The PDK used here is IHP SG13G2 with a modified .lib file: the timing, capacitance and power values were changed, while the .lef, .gds and wire RC files are unchanged. All results below are for the modified .lib, and differ from what the original PDK gives.

**src/rtl/march_pkg.sv**
```systemverilog
// Shared types and the March C- element table for the BIST controller.
package march_pkg;

  localparam int NUM_ELEM = 6;

  typedef logic [2:0] elem_idx_t;

  localparam elem_idx_t LAST_ELEM = elem_idx_t'(NUM_ELEM - 1);

  typedef enum logic [2:0] {
    ST_IDLE  = 3'd0,
    ST_INIT  = 3'd1,
    ST_OP_R  = 3'd2,
    ST_OP_W  = 3'd3,
    ST_DRAIN = 3'd4,
    ST_DONE  = 3'd5
  } state_t;

  typedef struct packed {
    logic dir_up;
    logic has_read;
    logic has_write;
    logic read_bg;
    logic write_bg;
  } elem_t;

  // any(w0) up(r0,w1) up(r1,w0) dn(r0,w1) dn(r1,w0) any(r0); "any" sweeps up
  localparam elem_t ELEM_0 = '{dir_up: 1'b1, has_read: 1'b0, has_write: 1'b1, read_bg: 1'b0, write_bg: 1'b0};
  localparam elem_t ELEM_1 = '{dir_up: 1'b1, has_read: 1'b1, has_write: 1'b1, read_bg: 1'b0, write_bg: 1'b1};
  localparam elem_t ELEM_2 = '{dir_up: 1'b1, has_read: 1'b1, has_write: 1'b1, read_bg: 1'b1, write_bg: 1'b0};
  localparam elem_t ELEM_3 = '{dir_up: 1'b0, has_read: 1'b1, has_write: 1'b1, read_bg: 1'b0, write_bg: 1'b1};
  localparam elem_t ELEM_4 = '{dir_up: 1'b0, has_read: 1'b1, has_write: 1'b1, read_bg: 1'b1, write_bg: 1'b0};
  localparam elem_t ELEM_5 = '{dir_up: 1'b1, has_read: 1'b1, has_write: 1'b0, read_bg: 1'b0, write_bg: 1'b0};
  localparam elem_t ELEM_NONE = '{dir_up: 1'b0, has_read: 1'b0, has_write: 1'b0, read_bg: 1'b0, write_bg: 1'b0};

endpackage

```
**src/rtl/march_element_rom.sv**
```systemverilog
// Combinational lookup: element index -> sweep direction, op mix and data backgrounds.
module march_element_rom
  import march_pkg::*;
(
  input  elem_idx_t i_elem,
  output elem_t     o_entry
);

  always_comb begin
    o_entry = ELEM_NONE;
    case (i_elem)
      3'd0:    o_entry = ELEM_0;
      3'd1:    o_entry = ELEM_1;
      3'd2:    o_entry = ELEM_2;
      3'd3:    o_entry = ELEM_3;
      3'd4:    o_entry = ELEM_4;
      3'd5:    o_entry = ELEM_5;
      default: o_entry = ELEM_NONE;
    endcase
  end

endmodule

```
**src/rtl/march_bist_controller.sv**
```systemverilog
// March C- BIST sequencer: steers an external up/down address generator and memory strobes, checks read data.
// Define FAIL_CAPTURE_EN to record address/element of the first miscompare; otherwise those outputs are 0.
module march_bist_controller
  import march_pkg::*;
#(
  parameter int AD_W = 4,
  parameter int DW   = 8
) (
  input  logic            clk,
  input  logic            reset_n,
  input  logic            start,
  output logic            ag_reset,
  output logic            ag_preset,
  output logic            ag_en,
  output logic            ag_up_down,
  input  logic            ag_carry,
  input  logic [AD_W-1:0] ag_address,
  output logic            mem_re,
  output logic            mem_we,
  output logic [DW-1:0]   mem_wdata,
  input  logic [DW-1:0]   mem_rdata,
  output logic            busy,
  output logic            done,
  output logic            fail,
  output logic [AD_W-1:0] fail_addr,
  output logic [2:0]      fail_elem
);

  state_t    r_state;
  state_t    w_state_nxt;
  elem_idx_t r_elem;
  elem_idx_t w_elem_nxt;
  elem_t     w_entry;
  logic      r_last;
  logic      r_cmp_vld;
  logic      r_cmp_exp;
  logic      r_fail;
  logic      w_at_last;
  logic      w_last_elem;
  logic      w_start_ok;
  logic      w_miscmp;

  march_element_rom u_rom (
    .i_elem  (r_elem),
    .o_entry (w_entry)
  );

  // carry pulses on the first cycle at the terminal address; r_last covers the second op there
  assign w_at_last   = r_last | ag_carry;
  assign w_last_elem = (r_elem == LAST_ELEM);
  assign w_start_ok  = start && ((r_state == ST_IDLE) || (r_state == ST_DONE));
  assign w_miscmp    = r_cmp_vld && (mem_rdata != {DW{r_cmp_exp}});

  assign busy = (r_state == ST_INIT) || (r_state == ST_OP_R) ||
                (r_state == ST_OP_W) || (r_state == ST_DRAIN);
  assign done = (r_state == ST_DONE);
  assign fail = r_fail;

  always_ff @(posedge clk or negedge reset_n) begin
    if (!reset_n) begin
      r_state <= ST_IDLE;
      r_elem  <= '0;
    end else begin
      r_state <= w_state_nxt;
      r_elem  <= w_elem_nxt;
    end
  end

  always_comb begin
    w_state_nxt = r_state;
    w_elem_nxt  = r_elem;
    ag_reset    = 1'b0;
    ag_preset   = 1'b0;
    ag_en       = 1'b0;
    ag_up_down  = 1'b0;
    mem_re      = 1'b0;
    mem_we      = 1'b0;
    mem_wdata   = '0;
    case (r_state)
      ST_IDLE, ST_DONE: begin
        if (start) begin
          w_state_nxt = ST_INIT;
          w_elem_nxt  = '0;
        end
      end
      ST_INIT: begin
        ag_reset    = w_entry.dir_up;
        ag_preset   = !w_entry.dir_up;
        ag_up_down  = w_entry.dir_up;
        w_state_nxt = w_entry.has_read ? ST_OP_R : ST_OP_W;
      end
      ST_OP_R: begin
        mem_re     = 1'b1;
        ag_up_down = w_entry.dir_up;
        if (w_entry.has_write) begin
          w_state_nxt = ST_OP_W;
        end else if (w_at_last) begin
          w_state_nxt = w_last_elem ? ST_DRAIN : ST_INIT;
          w_elem_nxt  = w_last_elem ? r_elem : elem_idx_t'(r_elem + 3'd1);
        end else begin
          ag_en = 1'b1;
        end
      end
      ST_OP_W: begin
        mem_we     = 1'b1;
        mem_wdata  = {DW{w_entry.write_bg}};
        ag_up_down = w_entry.dir_up;
        if (w_at_last) begin
          w_state_nxt = w_last_elem ? ST_DRAIN : ST_INIT;
          w_elem_nxt  = w_last_elem ? r_elem : elem_idx_t'(r_elem + 3'd1);
        end else begin
          ag_en       = 1'b1;
          w_state_nxt = w_entry.has_read ? ST_OP_R : ST_OP_W;
        end
      end
      ST_DRAIN: w_state_nxt = ST_DONE;
      default:  w_state_nxt = ST_IDLE;
    endcase
  end

  always_ff @(posedge clk or negedge reset_n) begin
    if (!reset_n) begin
      r_last    <= 1'b0;
      r_cmp_vld <= 1'b0;
      r_cmp_exp <= 1'b0;
      r_fail    <= 1'b0;
    end else begin
      r_cmp_vld <= mem_re;
      r_cmp_exp <= w_entry.read_bg;
      if (r_state == ST_INIT) begin
        r_last <= 1'b0;
      end else if (mem_re || mem_we) begin
        r_last <= r_last | ag_carry;
      end
      if (w_start_ok) begin
        r_fail <= 1'b0;
      end else if (w_miscmp) begin
        r_fail <= 1'b1;
      end
    end
  end

`ifdef FAIL_CAPTURE_EN
  logic [AD_W-1:0] r_cmp_addr;
  logic [AD_W-1:0] r_fail_addr;
  elem_idx_t       r_cmp_elem;
  elem_idx_t       r_fail_elem;

  always_ff @(posedge clk or negedge reset_n) begin
    if (!reset_n) begin
      r_cmp_addr  <= '0;
      r_cmp_elem  <= '0;
      r_fail_addr <= '0;
      r_fail_elem <= '0;
    end else begin
      r_cmp_addr <= ag_address;
      r_cmp_elem <= r_elem;
      if (w_start_ok) begin
        r_fail_addr <= '0;
        r_fail_elem <= '0;
      end else if (w_miscmp && !r_fail) begin
        r_fail_addr <= r_cmp_addr;
        r_fail_elem <= r_cmp_elem;
      end
    end
  end

  assign fail_addr = r_fail_addr;
  assign fail_elem = r_fail_elem;
`else
  logic w_unused_addr;
  assign w_unused_addr = ^ag_address;
  assign fail_addr     = '0;
  assign fail_elem     = '0;
`endif

endmodule

```
**config.mk**
```make
export PLATFORM = ihp-sg13g2
export DESIGN_NAME = march_bist_controller
export DESIGN_NICKNAME = d
export VERILOG_FILES = /design/src/rtl/march_pkg.sv /design/src/rtl/march_element_rom.sv /design/src/rtl/march_bist_controller.sv
export SDC_FILE = /design/constraint.sdc
export NUM_CORES = 1
export LEC_CHECK = 0
export ABC_AREA = 1
export BUFFER_PORTS_ARGS = -buffer_cell sg13g2_buf_4
export CAP_MARGIN = 20
export CORE_AREA = 18 18 81 84
export CTS_CLUSTER_SIZE = 4
export DETAILED_ROUTE_END_ITERATION = 10
export DIE_AREA = 0 0 99 102
export GPL_ROUTABILITY_DRIVEN = 0
export GPL_TIMING_DRIVEN = 0
export LIB_FILES = /design/modified/sg13g2_stdcell_typ_1p20V_25C.lib
export PLACE_DENSITY = 0.77
export SYNTH_ARGS = -nofsm -noshare
export SYNTH_HDL_FRONTEND = slang
export SYNTH_HIERARCHICAL = 1
export SYNTH_SLANG_ARGS = --single-unit
```
**constraint.sdc**
```tcl
create_clock -name clk -period 2.1 [get_ports clk]
set_input_delay 0.315 -clock clk [delete_from_list [all_inputs] [get_ports clk]]
set_output_delay 0.315 -clock clk [all_outputs]
set_load 0.01 [all_outputs]
```
**ihp-sg13g2_excerpts/config.mk**
```make
# Excerpt of ihp-sg13g2/config.mk
# A value set with ?= is a default, which the design's own settings replace.
export DONT_USE_CELLS += \
sg13g2_lgcp_1 \
sg13g2_sighold \
sg13g2_slgcp_1 \
sg13g2_dfrbp_2
export MIN_ROUTING_LAYER    ?= Metal2
export MAX_ROUTING_LAYER    ?= Metal5
```
**ihp-sg13g2_excerpts/tech.lef**
```lef
# Excerpt of ihp-sg13g2/lef/sg13g2_tech.lef
LAYER Metal2
  TYPE ROUTING ;
  DIRECTION VERTICAL ;
  PITCH 0.48 ;
  WIDTH 0.20 ;
END Metal2
LAYER Metal3
  TYPE ROUTING ;
  DIRECTION HORIZONTAL ;
  PITCH 0.42 ;
  WIDTH 0.20 ;
END Metal3
LAYER Metal4
  TYPE ROUTING ;
  DIRECTION VERTICAL ;
  PITCH 0.48 ;
  WIDTH 0.20 ;
END Metal4
LAYER Metal5
  TYPE ROUTING ;
  DIRECTION HORIZONTAL ;
  PITCH 0.42 ;
  WIDTH 0.20 ;
END Metal5
# Excerpt of ihp-sg13g2/lef/sg13g2_stdcell.lef
SITE CoreSite
  CLASS CORE ;
  SIZE 0.48 BY 3.78 ;
END CoreSite
```
**ihp-sg13g2_excerpts/setRC.tcl**
```tcl
# Excerpt of ihp-sg13g2/setRC.tcl
# Resistance in kohm and capacitance in pF, per um of wire. Final timing uses extracted values instead.
set_layer_rc -layer Metal2 -resistance 2.53519E-03 -capacitance 1.69121E-04
set_layer_rc -layer Metal3 -resistance 1.54329E-03 -capacitance 1.82832E-04
set_layer_rc -layer Metal4 -resistance 6.31424E-04 -capacitance 1.66454E-04
set_layer_rc -layer Metal5 -resistance 6.84051E-04 -capacitance 8.57431E-05
set_wire_rc -signal -resistance 2.07259E-03 -capacitance 1.73072E-04
set_wire_rc -clock -resistance 2.48603E-03 -capacitance 1.44812E-04
```
**ihp-sg13g2_excerpts/modified/cells.lib**
```liberty
/* modified .lib: these are not the original PDK's values */
/* An excerpt, not the whole library; the values are the modified ones that the flow read. It holds,
   for a selection of cell families, the type with the most instances after synthesis of the first
   run. It also covers part of the worst setup path after synthesis of the first run. Delay tables
   are given for some arcs of that path, cut to the rows and columns near its slews and loads. The
   other tables are samples, cut to their first index points. Everything else is left out. */
/* /design/modified/sg13g2_stdcell_typ_1p20V_25C.lib (modified) */
library (sg13g2_stdcell_typ_1p20V_25C) {
  delay_model : table_lookup;
  capacitive_load_unit (1,pf);
  leakage_power_unit : "1pW";
  time_unit : "1ns";
  voltage_unit : "1V";
  nom_voltage : 1.2;
  power_lut_template (POWER_7x7ds1) {
    variable_1 : input_transition_time;
    variable_2 : total_output_net_capacitance;
  }
  lu_table_template (TIMING_DELAY_7x7ds1) {
    variable_1 : input_net_transition;
    variable_2 : total_output_net_capacitance;
  }
  power_lut_template (passive_POWER_7x1ds1) {
    variable_1 : input_transition_time;
  }
  cell (sg13g2_a21oi_1) {
    area : 9.072;
    cell_leakage_power : 136.228;
    pin (Y) {
      direction : "output";
      function : "!((A1*A2)+B1)";
      max_capacitance : 0.3;
      timing () {
        related_pin : "A1";
        timing_sense : negative_unate;
        timing_type : combinational;
        cell_rise (TIMING_DELAY_7x7ds1) {
          index_1 ("0.0186, 0.0966, 0.174");
          index_2 ("0.001, 0.0234");
          values ( \
            "0.0469102, 0.178703", \
            "0.0726478, 0.211162", \
            "0.0867366, 0.238452" \
          );
        }
      }
    }
    pin (A1) {
      direction : "input";
      capacitance : 0.00198919;
    }
    pin (A2) {
      direction : "input";
      capacitance : 0.00201266;
    }
    pin (B1) {
      direction : "input";
      capacitance : 0.00189967;
    }
  }
  cell (sg13g2_and2_1) {
    area : 9.072;
    cell_leakage_power : 156.875;
    pin (X) {
      direction : "output";
      function : "(A*B)";
      max_capacitance : 0.3;
      timing () {
        related_pin : "A";
        timing_sense : positive_unate;
        timing_type : combinational;
        cell_rise (TIMING_DELAY_7x7ds1) {
          index_1 ("0.0186, 0.0966");
          index_2 ("0.001, 0.0234, 0.039");
          values ( \
            "0.103424, 0.210728, 0.278905", \
            "0.15364, 0.262462, 0.33052" \
          );
        }
      }
    }
    pin (A) {
      direction : "input";
      capacitance : 0.00226288;
    }
    pin (B) {
      direction : "input";
      capacitance : 0.00225715;
    }
  }
  cell (sg13g2_buf_1) {
    area : 7.2576;
    cell_leakage_power : 110.317;
    pin (X) {
      direction : "output";
      function : "A";
      max_capacitance : 0.3;
      timing () {
        related_pin : "A";
        timing_sense : positive_unate;
        timing_type : combinational;
        cell_rise (TIMING_DELAY_7x7ds1) {
          index_1 ("0.0966, 0.174");
          index_2 ("0.001, 0.0234");
          values ( \
            "0.126121, 0.226827", \
            "0.157758, 0.259584" \
          );
        }
      }
    }
    pin (A) {
      direction : "input";
      capacitance : 0.00151647;
    }
  }
  cell (sg13g2_dfrbpq_1) {
    area : 48.9888;
    cell_leakage_power : 367.572;
    pin (Q) {
      direction : "output";
      function : "IQ";
      max_capacitance : 0.3;
      timing () {
        related_pin : "CLK";
        timing_sense : non_unate;
        timing_type : rising_edge;
        cell_rise (TIMING_DELAY_7x7ds1) {
          index_1 ("0.0186, 0.0966");
          index_2 ("0.001, 0.0234");
          values ( \
            "0.151623, 0.214909", \
            "0.188067, 0.251911" \
          );
        }
      }
    }
    pin (CLK) {
      direction : "input";
      capacitance : 0.00235423;
      internal_power () {
        rise_power (passive_POWER_7x1ds1) {
          index_1 ("0.0186, 0.0966");
          values ( \
            "0.0123724, 0.0119398" \
          );
        }
      }
    }
    pin (D) {
      direction : "input";
      capacitance : 0.00120668;
    }
    pin (RESET_B) {
      direction : "input";
      capacitance : 0.00432366;
    }
    ff (IQ,IQN) {
      clear : "RESET_B'";
      clocked_on : "CLK";
      next_state : "D";
    }
  }
  cell (sg13g2_inv_1) {
    area : 5.4432;
    cell_leakage_power : 88.8345;
    pin (Y) {
      direction : "output";
      function : "!(A)";
      max_capacitance : 0.3;
      timing () {
        related_pin : "A";
        timing_sense : negative_unate;
        timing_type : combinational;
        cell_fall (TIMING_DELAY_7x7ds1) {
          index_1 ("0.0186, 0.0966");
          index_2 ("0.001, 0.0234, 0.039");
          values ( \
            "0.0186908, 0.0678193, 0.100212", \
            "0.0373031, 0.110779, 0.146153" \
          );
        }
      }
    }
    pin (A) {
      direction : "input";
      capacitance : 0.00192119;
    }
  }
  cell (sg13g2_nand2_1) {
    area : 7.2576;
    cell_leakage_power : 100.745;
    pin (Y) {
      direction : "output";
      function : "!(A*B)";
      max_capacitance : 0.3;
      internal_power () {
        related_pin : "B";
        rise_power (POWER_7x7ds1) {
          index_1 ("0.0186, 0.0966, 0.174");
          index_2 ("0.001, 0.0234, 0.039");
          values ( \
            "0.00232096, 0.00249651, 0.00246714", \
            "0.00213945, 0.00233454, 0.00234072", \
            "0.00227787, 0.00226116, 0.00230532" \
          );
        }
      }
    }
    pin (A) {
      direction : "input";
      capacitance : 0.00190471;
    }
    pin (B) {
      direction : "input";
      capacitance : 0.00196556;
    }
  }
  cell (sg13g2_nand2_2) {
    area : 10.8864;
    pin (Y) {
      direction : "output";
      function : "!(A*B)";
      max_capacitance : 0.6;
      timing () {
        related_pin : "B";
        timing_sense : negative_unate;
        timing_type : combinational;
        cell_fall (TIMING_DELAY_7x7ds1) {
          index_1 ("0.0186, 0.0966");
          index_2 ("0.001, 0.0468");
          values ( \
            "0.0375646, 0.149167", \
            "0.0642382, 0.190571" \
          );
        }
      }
    }
    pin (A) {
      direction : "input";
      capacitance : 0.00369047;
    }
    pin (B) {
      direction : "input";
      capacitance : 0.00377067;
    }
  }
  cell (sg13g2_nor2_1) {
    area : 7.2576;
    cell_leakage_power : 62.1926;
    pin (Y) {
      direction : "output";
      function : "!(A+B)";
      max_capacitance : 0.3;
      internal_power () {
        related_pin : "B";
        rise_power (POWER_7x7ds1) {
          index_1 ("0.0186, 0.0966");
          index_2 ("0.001, 0.0234");
          values ( \
            "0.00364995, 0.00433264", \
            "0.00351364, 0.00391876" \
          );
        }
      }
    }
    pin (A) {
      direction : "input";
      capacitance : 0.00282783;
    }
    pin (B) {
      direction : "input";
      capacitance : 0.00271473;
    }
  }
  cell (sg13g2_nor2_2) {
    area : 10.8864;
    pin (Y) {
      direction : "output";
      function : "!(A+B)";
      max_capacitance : 0.3;
      timing () {
        related_pin : "B";
        timing_sense : negative_unate;
        timing_type : combinational;
        cell_rise (TIMING_DELAY_7x7ds1) {
          index_1 ("0.0966, 0.174, 0.3294");
          index_2 ("0.001, 0.0234, 0.039");
          values ( \
            "0.0464264, 0.119918, 0.161933", \
            "0.0559314, 0.145452, 0.191183", \
            "0.0691132, 0.184497, 0.240018" \
          );
        }
      }
    }
    pin (A) {
      direction : "input";
      capacitance : 0.00539709;
    }
    pin (B) {
      direction : "input";
      capacitance : 0.00521202;
    }
  }
  cell (sg13g2_nor2b_1) {
    area : 9.072;
    pin (Y) {
      direction : "output";
      function : "!(A+!B_N)";
      max_capacitance : 0.3;
      timing () {
        related_pin : "A";
        timing_sense : negative_unate;
        timing_type : combinational;
        cell_rise (TIMING_DELAY_7x7ds1) {
          index_1 ("0.0186, 0.0966");
          index_2 ("0.001, 0.0234, 0.039");
          values ( \
            "0.0317898, 0.151279, 0.23243", \
            "0.0524287, 0.183024, 0.264279" \
          );
        }
      }
    }
    pin (A) {
      direction : "input";
      capacitance : 0.00271884;
    }
    pin (B_N) {
      direction : "input";
      capacitance : 0.00210731;
    }
  }
  cell (sg13g2_o21ai_1) {
    area : 9.072;
    cell_leakage_power : 116.509;
    pin (Y) {
      direction : "output";
      function : "!((A1+A2)*B1)";
      max_capacitance : 0.3;
      timing () {
        related_pin : "A1";
        timing_sense : negative_unate;
        timing_type : combinational;
        cell_rise (TIMING_DELAY_7x7ds1) {
          index_1 ("0.0186, 0.0966, 0.174");
          index_2 ("0.001, 0.0234, 0.039");
          values ( \
            "0.098257, 0.328732, 0.486546", \
            "0.140162, 0.376367, 0.534598", \
            "0.167409, 0.417135, 0.575945" \
          );
        }
      }
    }
    pin (A1) {
      direction : "input";
      capacitance : 0.00236009;
    }
    pin (A2) {
      direction : "input";
      capacitance : 0.00233842;
    }
    pin (B1) {
      direction : "input";
      capacitance : 0.00224674;
    }
  }
  cell (sg13g2_tielo) {
    area : 7.2576;
    cell_leakage_power : 46.2784;
    pin (L_LO) {
      direction : "output";
      function : "0";
    }
  }
}
```
The following results are with the modified .lib, not the original.
Use of the excerpt's cells after synthesis of the first run
{"cell_type": "nor2_1", "count": 28, "area_um2": 203.2}
{"cell_type": "nand2_1", "count": 18, "area_um2": 130.6}
{"cell_type": "inv_1", "count": 16, "area_um2": 87.1}
{"cell_type": "buf_1", "count": 14, "area_um2": 101.6}
{"cell_type": "dfrbpq_1", "count": 10, "area_um2": 489.9}
{"cell_type": "nor2_2", "count": 9, "area_um2": 98.0}
{"cell_type": "a21oi_1", "count": 6, "area_um2": 54.4}
{"cell_type": "nor2b_1", "count": 4, "area_um2": 36.3}
{"cell_type": "nand2_2", "count": 3, "area_um2": 32.7}
{"cell_type": "and2_1", "count": 1, "area_um2": 9.1}
{"cell_type": "o21ai_1", "count": 1, "area_um2": 9.1}
{"cell_type": "tielo", "count": 1, "area_um2": 7.3}
{"cell_type": "other types (10)", "count": 30, "area_um2": 361.1}
{"cell_type": "all cells", "count": 141, "area_um2": 1620.3}

Worst setup path after synthesis of the first run, arc by arc
OpenSTA, ideal clock, no wires.
{"block": "synth_launch", "path_kind": "register to output", "launch_clock_arrival_ns": 0.0000}
{"cell_type": "dfrbpq_1", "arc": "CLK to Q", "edge_in_out": "rise to rise", "input_transition_ns": 0.0000, "fanout": 5, "load_cap_pF": 0.0159, "cell_delay_ns": 0.1851}
{"cell_type": "nand2_2", "arc": "B to Y", "edge_in_out": "rise to fall", "input_transition_ns": 0.0723, "fanout": 10, "load_cap_pF": 0.0314, "cell_delay_ns": 0.1366}
{"cell_type": "nor2_2", "arc": "B to Y", "edge_in_out": "fall to rise", "input_transition_ns": 0.1182, "fanout": 3, "load_cap_pF": 0.0140, "cell_delay_ns": 0.0943}
{"cell_type": "inv_1", "arc": "A to Y", "edge_in_out": "rise to fall", "input_transition_ns": 0.0809, "fanout": 3, "load_cap_pF": 0.0107, "cell_delay_ns": 0.0633}
{"cell_type": "nor2b_1", "arc": "A to Y", "edge_in_out": "fall to rise", "input_transition_ns": 0.0469, "fanout": 8, "load_cap_pF": 0.0208, "cell_delay_ns": 0.1482}
{"cell_type": "buf_1", "arc": "A to X", "edge_in_out": "rise to rise", "input_transition_ns": 0.1691, "fanout": 1, "load_cap_pF": 0.0100, "cell_delay_ns": 0.1966}
{"block": "synth_capture", "arrival_ns": 0.8241, "required_time_ns": 1.7850, "path_slack_ns": 0.9609}

The following results are with the modified .lib, not the original.
==> results of run 1 <==
[cell type report]
| class | count | area share (%) |
|---|---|---|
| clock buffers | 3 | 1.28 |
| tie cells | 7 | 2.40 |
| repair buffers | 31 | 20.2 |
| multi-input cells | 94 | 39.7 |
| flip-flops and latches | 10 | 23.1 |
| inverters | 21 | 6.34 |
| plain buffers | 15 | 6.93 |
[cell usage in the layout, fill, tap and decap left out, drive strengths merged, types with 3 or more instances in the layout]
cell	instances
nand3	4
inv	21
nor3	12
a21oi	9
nor2	37
dfrbpq	10
tielo	7
nand2b	3
nand2	21
nor2b	4
buf	49
[power breakdown]
group	internal [uW]	switching [uW]	total, uW
registers	431	48.7	480
logic	495	337	832
clock network	40.9	32.9	73.8
total	967	419	1390
[worst reg2reg max path, stage delays in order, from the launching register on]
cell      delay, ns
dfrbpq_1       0.20
buf_1          0.22
inv_1          0.08
a21oi_1        0.08
inv_1          0.05
inv_1          0.04
nor3_2         0.04
inv_1          0.04
nand2_2        0.08
nor2_2         0.06
nor2_1         0.03
nor2_1         0.05
[registers in the layout, summed over array words and instances, names as in the netlist]
name / count
r_elem: 3
r_state: 3
r_cmp_vld: 1
r_cmp_exp: 1
r_last: 1
fail: 1
[per-layer routing]
layer / share of wire [%] / track usage, % / vias to the layer above
Metal5: 0 / 0 / -
Metal4: 2.6 / 0.235 / 0
Metal1: - / - / 506
Metal2: 52 / 13.4 / 407
Metal3: 45 / 7.28 / 17
[final timing paths]
kind | to | startpoint
min in group clk | fail | fail
setup reg to reg | r_elem[1] | r_elem[0]
max in group asynchronous | fail | reset_n
hold / removal | r_state[1] | reset_n
setup / recovery | mem_wdata[5] | r_state[1]
hold reg to reg | fail | fail
[kinds of logic (layout without fill, tap and decap cells)]
| family | count (synthesis) | after routing | share of synthesized area, % |
|---|---|---|---|
| AO/OA/AOI/OAI | 10 | 10 | 6.61 |
| flip-flops | 10 | 10 | 30.2 |
| AND/OR/NAND/NOR | 84 | 84 | 45.4 |
| other | 1 | 7 | 0.448 |
| buffers and inverters | 36 | 70 | 17.4 |
[through the flow]
step,total power [uW],setup slack [ns],std cells,area (sq um)
2_1_floorplan,1020,0.961,147,1660
3_3_place_gp,1280,0.844,175,2070
5_1_grt,1490,0.134,181,2120
3_5_place_dp,1320,0.609,178,2090
4_1_cts,1390,0.322,181,2120
6_report,1390,0.359,181,2120
==> results.yml, run 1 <==
setup_path:
  crit_fanout: 8
  crit_buf_inv: 4
  crit_family: "buffers and inverters"
  cp.depth: 7
  path_common_cell: "buf_1"
  worstPathCellList: "nand2_2, buf_1, nor2_2, inv_1, nor2b_1, buf_1, buf_4"
  critical_path_required_ns: 1.78
  critPathSlowestCell: "buf_1"
  endpoint_kind: "output port"
  rr_worst_depth: 11
  ff2ff_setup_slack_ns: 1.03
  critical_path_class: "reg -> out"
  critPathArrivalTime_ns: 1.43
  cp-start-kind: "flip-flop"
  slowest_delay_ns: 0.24
clocking:
  postCtsSetupBuffers: 0
  root_buffer: "buf_2"
  cts_resized: 0
  cts_buffer_depth: 2
  htree_levels: 1
  cts_buffers: 3
  clk_latency_ns: 0.24
  cts.clk_slew.worst_paths_ns: 0.08
  cts_tree: "done"
  cts.sink_count: 10
  hold_buffers: 0
logic_synthesis:
  synth_cell_types: 22
  synth_top_area_cell: "dfrbpq_1"
  yosys-top-cells-area: "dfrbpq_1, nor2_1, nand2_1"
  yosysMostFrequentCell: "nor2_1"
  ys_warn_count: 4
  synthFlopType: "dfrbpq_1"
  syn_area_per_cell_sq_um: 11.5
  synthTopCellsByCount: "nor2_1, nand2_1, inv_1, buf_1, dfrbpq_1"
  netlist_instances: 141
  synth_top_area_share_pct: 30.2
  synth_seq_cells: 10
  synth_area_sq_um: 1620
  synth-seq-area-share_pct: 30.2
cells_and_area:
  num-nets-final: 199
  multiInputGateArea_sq_um: 842
  regArea_sq_um: 490
  utilization_pct: 52.9
  n_fill_cell: 237
  area_growth_pct: 30.8
  drive_above_1_share_pct: 30.9
  diodes: 0
routing:
  drt-initial-drc-count: 55
  metal3_length_um: 1570
  wl_metal4_um: 92
  wl_metal2_um: 1820
  viasPerCell: 5.14
  vias: 930
  wl_per_cell_um: 19.3
  ant_nets: 0
  drt_pass1_iterations: 4
  wirelength_um: 3490
  drcViolationCount: 0
sta:
  drv_fanout: 0
  worst_clock_skew_ns: 0.00413
  final.setup.tns_ns: 0
  setup_viol: 0
  timing.fmax_ghz: 0.574
  drv_slew: 0
  rsz0062_at_grt: "false"
  timing.final.crit_share_pct: 82.9
  worst_pin_slew_ns: 0.307
  maxSlewHeadroom_pct: 87.8
  whs_ns: 0.295
  finalHoldViolCount: 0
  period_minus_slack_ns: 1.74
run:
  drv_cap: 0
floorplanning:
  num_rows: 17
  n_tap_cell: 0
  dieArea_sq_um: 10100
  fp.dieW_um: 99
  die_h_um: 102
  start_util_pct: 40.4
  num_io_pins: 40
  coreArea_sq_um: 4010
pwr:
  leakagePower_uw: 0.111
  ir_worst_vdd_mv: 3.67
  power.density_nw_per_um2: 654
grt:
  grt_start_max_net_pins: 9
  antenna_found_initial: 0
  grt_pass1_vias: 917
  overflow: 0
  grtUsageTotal_pct: 5.07
  grt_pass1_wl_um: 5770
worst_hold_path:
  min_path_type: "in -> async"
place:
  io_buffers: 28
  dpl.hpwl_um: 3040
status:
  status: "complete, no violations"
Power figures use the tool's default switching activity.
==> run 2, diff against run 1 <==
- PLACE_DENSITY: 0.77 -> 0.8
- clock period: 2.1 -> 1.45 ns (I/O delays scaled with it)
The following results are with the modified .lib, not the original.
==> run 2 against run 1 <==
- sequential power grew 47%
- worst hold slack lost 0.11 ns
- first-iteration DRC count grew 33%
- flip-flop and latch count is the same
- critical endpoint is now ag_en
- critical path depth grew 1
- clock-buffer cell count is the same
- non-clock buffer count grew 2
- wire length grew 4.4%
- largest cell class unchanged
- clock skew shrank 0.00077 ns
- final area grew 3.6%
- global-route usage grew 0.073 points
==> results.yml, run 2 (synthesis results as in run 1) <==
routing:
  drt_pass1_iterations: 4
  wl_per_cell_um: 19.9
  topRoutingLayerUsed: "Metal4"
  drt-initial-drc-count: 73
  ant_nets: 0
  wl_metal2_um: 1940
  vias: 916
  metal3_length_um: 1530
  viasPerCell: 5.01
  drcViolationCount: 0
  wl_metal4_um: 170
  wirelength_um: 3640
pwr:
  ir_worst_vdd_mv: 12.0
  design_power_total_uw: 2120
  leakagePower_uw: 0.110
  power.density_nw_per_um2: 965
setup_path:
  critical_path_class: "reg -> out"
  critical_path_required_ns: 1.23
  path_common_cell: "inv_1"
  crit_buf_inv: 4
  crit_fanout: 8
  critPathArrivalTime_ns: 1.13
  cp-start-kind: "flip-flop"
  endpoint_kind: "output port"
  critPathSlowestCell: "dfrbpq_2"
  slowest_delay_ns: 0.22
  crit_family: "buffers and inverters"
  worstPathCellList: "buf_8, inv_1, a21oi_1, inv_1, nor3_2, nand2_2, nand2_1, buf_4"
sta:
  setup_viol: 0
  timing.fmax_ghz: 0.740
  timing.final.crit_share_pct: 93.3
  worst_pin_slew_ns: 0.307
  drv_fanout: 0
  maxSlewHeadroom_pct: 87.8
  drv_slew: 0
  period_minus_slack_ns: 1.35
  setup_slack_ns: 0.0978
  worst_clock_skew_ns: 0.00335
  finalHoldViolCount: 0
clocking:
  hold_buffers: 0
  root_buffer: "buf_2"
  cts_tree: "done"
  cts_buffers: 3
  cts.sink_count: 10
  htree_levels: 1
  cts.clk_slew.worst_paths_ns: 0.09
  cts_buffer_depth: 2
  clk_latency_ns: 0.25
cells_and_area:
  drive_above_1_share_pct: 35.5
  largest_registers: "r_elem: 3 flops, r_state: 3 flops"
  multiInputGateArea_sq_um: 849
  area_growth_pct: 35.5
  diodes: 0
  final_cell_mix: "nor2_1, buf_4, nand2_1, buf_1, inv_1"
  n_fill_cell: 231
  layout_commonest_cell: "nor2_1"
  final_cells: 183
  regArea_sq_um: 497
  num-nets-final: 201
grt:
  overflow: 0
  grt_pass1_wl_um: 5660
  grt_start_max_net_pins: 9
  grt_pass1_vias: 917
  grtUsageTotal_pct: 5.14
  antenna_found_initial: 0
status:
  status: "complete, no violations"
place:
  io_buffers: 28
  pre_cts_ws_ns: -0.00806
  dp.cells: 178
  dpl.hpwl_um: 3030
floorplanning:
  start_util_pct: 40.4
  fp.dieW_um: 99
  dieArea_sq_um: 10100
  n_tap_cell: 0
  num_rows: 17
  die_h_um: 102
  coreArea_sq_um: 4010
  num_io_pins: 40
run:
  drv_cap: 0
worst_hold_path:
  min_path_type: "in -> async"
-- run 2: routing by layer --
layer,vias to the layer above,track usage (%)
Metal1,505,-
Metal3,21,6.80
Metal2,390,14.2
Metal5,-,0
Metal4,0,0.423
-- run 2: power by group --
part | internal, uW | total (uW) | switching [uW]
Combinational | 789 | 1300 | 508
Clock | 59.4 | 113 | 53.8
Sequential | 634 | 708 | 73.9
Total | 1480 | 2120 | 636
-- run 2: path summary, 6_finish.rpt --
path                                 start         end  slack, ns  cells past startpoint
worst max-delay path             r_elem[0]       ag_en        0.1                      8
min in group clk                     start  r_state[0]       0.25                      4
worst min-delay path               reset_n  r_state[1]       0.19                      1
worst min register to register   r_elem[0]   r_cmp_exp       0.26                      1
worst max register to register  r_state[2]   r_elem[2]       0.35                     10
max in group asynchronous          reset_n      r_last       0.86                      2
-- run 2: area by class of cell --
class                      count  share of cell area [%]
buffer                        15                    6.78
clock buffer                   3                    1.24
inverter                      21                    6.20
multi-input combinational     94                    38.7
sequential                    10                    22.6
tie                            7                    2.31
timing repair buffer          33                    22.1
-- run 2: stage by stage --
step	hold WS [ns]	utilization, %	TNS, ns	cell area, sq um
after CTS	0.183	54.2	0	2170
final	0.188	54.8	0	2200
after global placement	0.259	51.6	0	2070
after detailed placement	0.232	52.2	-0.00806	2090
after global routing	0.163	54.8	-0.0114	2200
after floorplan	0.271	-	0	1660
-- run 2: worst reg2reg max path, delay by kind of cell, from the launching register on --
kind,cells,stage delay [ns]
buf+inv,4,0.44
flops,1,0.22
simple gates,6,0.34
-- run 2: repair_timing --
action | CTS | global route
setup buffers | 2 | 1
gates resized for setup | 10 | 7
setup endpoints to repair | 9 | 9
==> run 3, diff against run 2 <==
- CTS_BUF_LIST: default -> sg13g2_buf_4
- GPL_TIMING_DRIVEN: 0 -> default
The following results are with the modified .lib, not the original.
==> run 3 against run 2 <==
- fmax about the same
- critical path depth down 2
- global-route usage down 0.29 points
- clock power up 42%
- clock skew about the same
- final area down 8.9%
- first-iteration DRC count up 30%
- largest cell class unchanged
- register-to-register slack better by 0.02 ns
- sequential power about the same
- flip-flop and latch count unchanged
==> results.yml, run 3 (synthesis results as in run 1) <==
clocking:
  htree_levels: 1
  cts.clk_slew.worst_paths_ns: 0.06
  cts.sink_count: 10
  postCtsSetupBuffers: 0
  clk_latency_ns: 0.26
  cts_buffer_depth: 2
  cts_buffers: 3
  root_buffer: "buf_4"
  cts_tree: "done"
routing:
  vias: 875
  wirelength_um: 3260
  drt-initial-drc-count: 95
  drcViolationCount: 0
  drt_pass1_iterations: 4
  viasPerCell: 5.27
  wl_per_cell_um: 19.7
  ant_nets: 0
grt:
  overflow: 0
  grt_start_max_net_pins: 9
  grt_pass1_wl_um: 5400
  grtUsageTotal_pct: 4.85
  grt_pass1_vias: 870
  antenna_found_initial: 0
floorplanning:
  coreArea_sq_um: 4010
  die_h_um: 102
  start_util_pct: 40.4
  num_io_pins: 40
  dieArea_sq_um: 10100
  fp.dieW_um: 99
  num_rows: 17
  n_tap_cell: 0
cells_and_area:
  diodes: 0
  n_fill_cell: 232
  area_growth_pct: 23.4
  layout_commonest_cell: "buf_4"
  utilization_pct: 49.9
  regArea_sq_um: 490
  drive_above_1_share_pct: 34.3
  final_cell_mix: "buf_4, nor2_1, nand2_1, inv_1, dfrbpq_1"
  largest_registers: "r_elem: 3 flops, r_state: 3 flops"
  multiInputGateArea_sq_um: 846
  num-nets-final: 184
sta:
  finalHoldViolCount: 0
  worst_pin_slew_ns: 0.200
  period_minus_slack_ns: 1.35
  final.setup.tns_ns: 0
  timing.fmax_ghz: 0.739
  worst_clock_skew_ns: 0.00285
  setup_viol: 0
  drv_fanout: 0
  rsz0062_at_grt: "false"
  drv_slew: 0
  maxSlewHeadroom_pct: 92.0
  timing.final.crit_share_pct: 93.3
  setup_slack_ns: 0.0973
run:
  drv_cap: 0
place:
  pre_cts_ws_ns: 0.293
  io_buffers: 28
  dpl.hpwl_um: 2860
setup_path:
  endpoint_kind: "output port"
  critical_path_class: "reg -> out"
  critPathArrivalTime_ns: 1.14
  cp-start-kind: "flip-flop"
  critical_path_required_ns: 1.23
  crit_start: "r_state[1]"
  reg2reg_from: "r_elem[0]"
  crit_fanout: 8
pwr:
  ir_worst_vdd_mv: 3.52
  leakagePower_uw: 0.118
  power.density_nw_per_um2: 990
status:
  status: "complete, no violations"
worst_hold_path:
  min_path_type: "in -> async"
## run 3: cell count changes in the layout (fill, tap and decap cells not counted), sizes merged
cell / change
buf: -17
## run 3: layout make-up
cell class                      instances  area share, %
Multi-Input combinational cell         94           42.3
Sequential cell                        10           24.5
Timing Repair Buffer                   31           21.8
Inverter                               21           6.72
Tie cell                                7           2.54
Clock buffer                            3           2.18
## run 3: power by group
part / total [uW] / switching [uW] / internal, uW
combinational: 1110 / 457 / 650
clock: 161 / 51.2 / 109
sequential: 711 / 84.1 / 627
total: 1980 / 593 / 1390
## run 3: worst max-delay path: stages (launching register included)
cell and delay [ns]:
dfrbpq_1 0.23, nand2_2 0.10, buf_4 0.16, nor3_2 0.10, nand2_1 0.09, nand2_1 0.05, buf_4 0.14
## run 3: through the flow
step | cell area (sq um) | hold slack [ns] | total power [uW] | std cells
2_1_floorplan | 1660 | 0.271 | 1480 | 147
3_3_place_gp | 1950 | 0.262 | 1770 | 163
3_5_place_dp | 1950 | 0.272 | 1810 | 163
4_1_cts | 1990 | 0.202 | 1980 | 166
5_1_grt | 2000 | 0.201 | 2130 | 166
6_report | 2000 | 0.207 | 1980 | 166
## run 3: path summary, 6_finish.rpt
path,cells after the start,to,slack [ns]
worst max-delay path,6,ag_en,0.1
worst max register to register,7,r_state[2],0.37
min in group clk,4,fail,0.23
worst min-delay path,1,fail,0.21
worst min register to register,2,fail,0.28
max in group asynchronous,2,r_state[0],0.98
## run 3: timing repair
item / 4_1_cts / 5_1_grt
endpoints found under the setup margin: 1 / 9
hold buffers: 0 / 0
resized for setup: 1 / 2
## run 3: routing by layer
layer / part of all wire, % / up-vias / wire length (um) / track usage [%]
Metal2: 52 / 370 / 1700 / 13.4
Metal4: 3.2 / 0 / 103 / 0
Metal5: 0 / - / 0 / 0
Metal1: - / 477 / - / -
Metal3: 45 / 28 / 1460 / 6.69
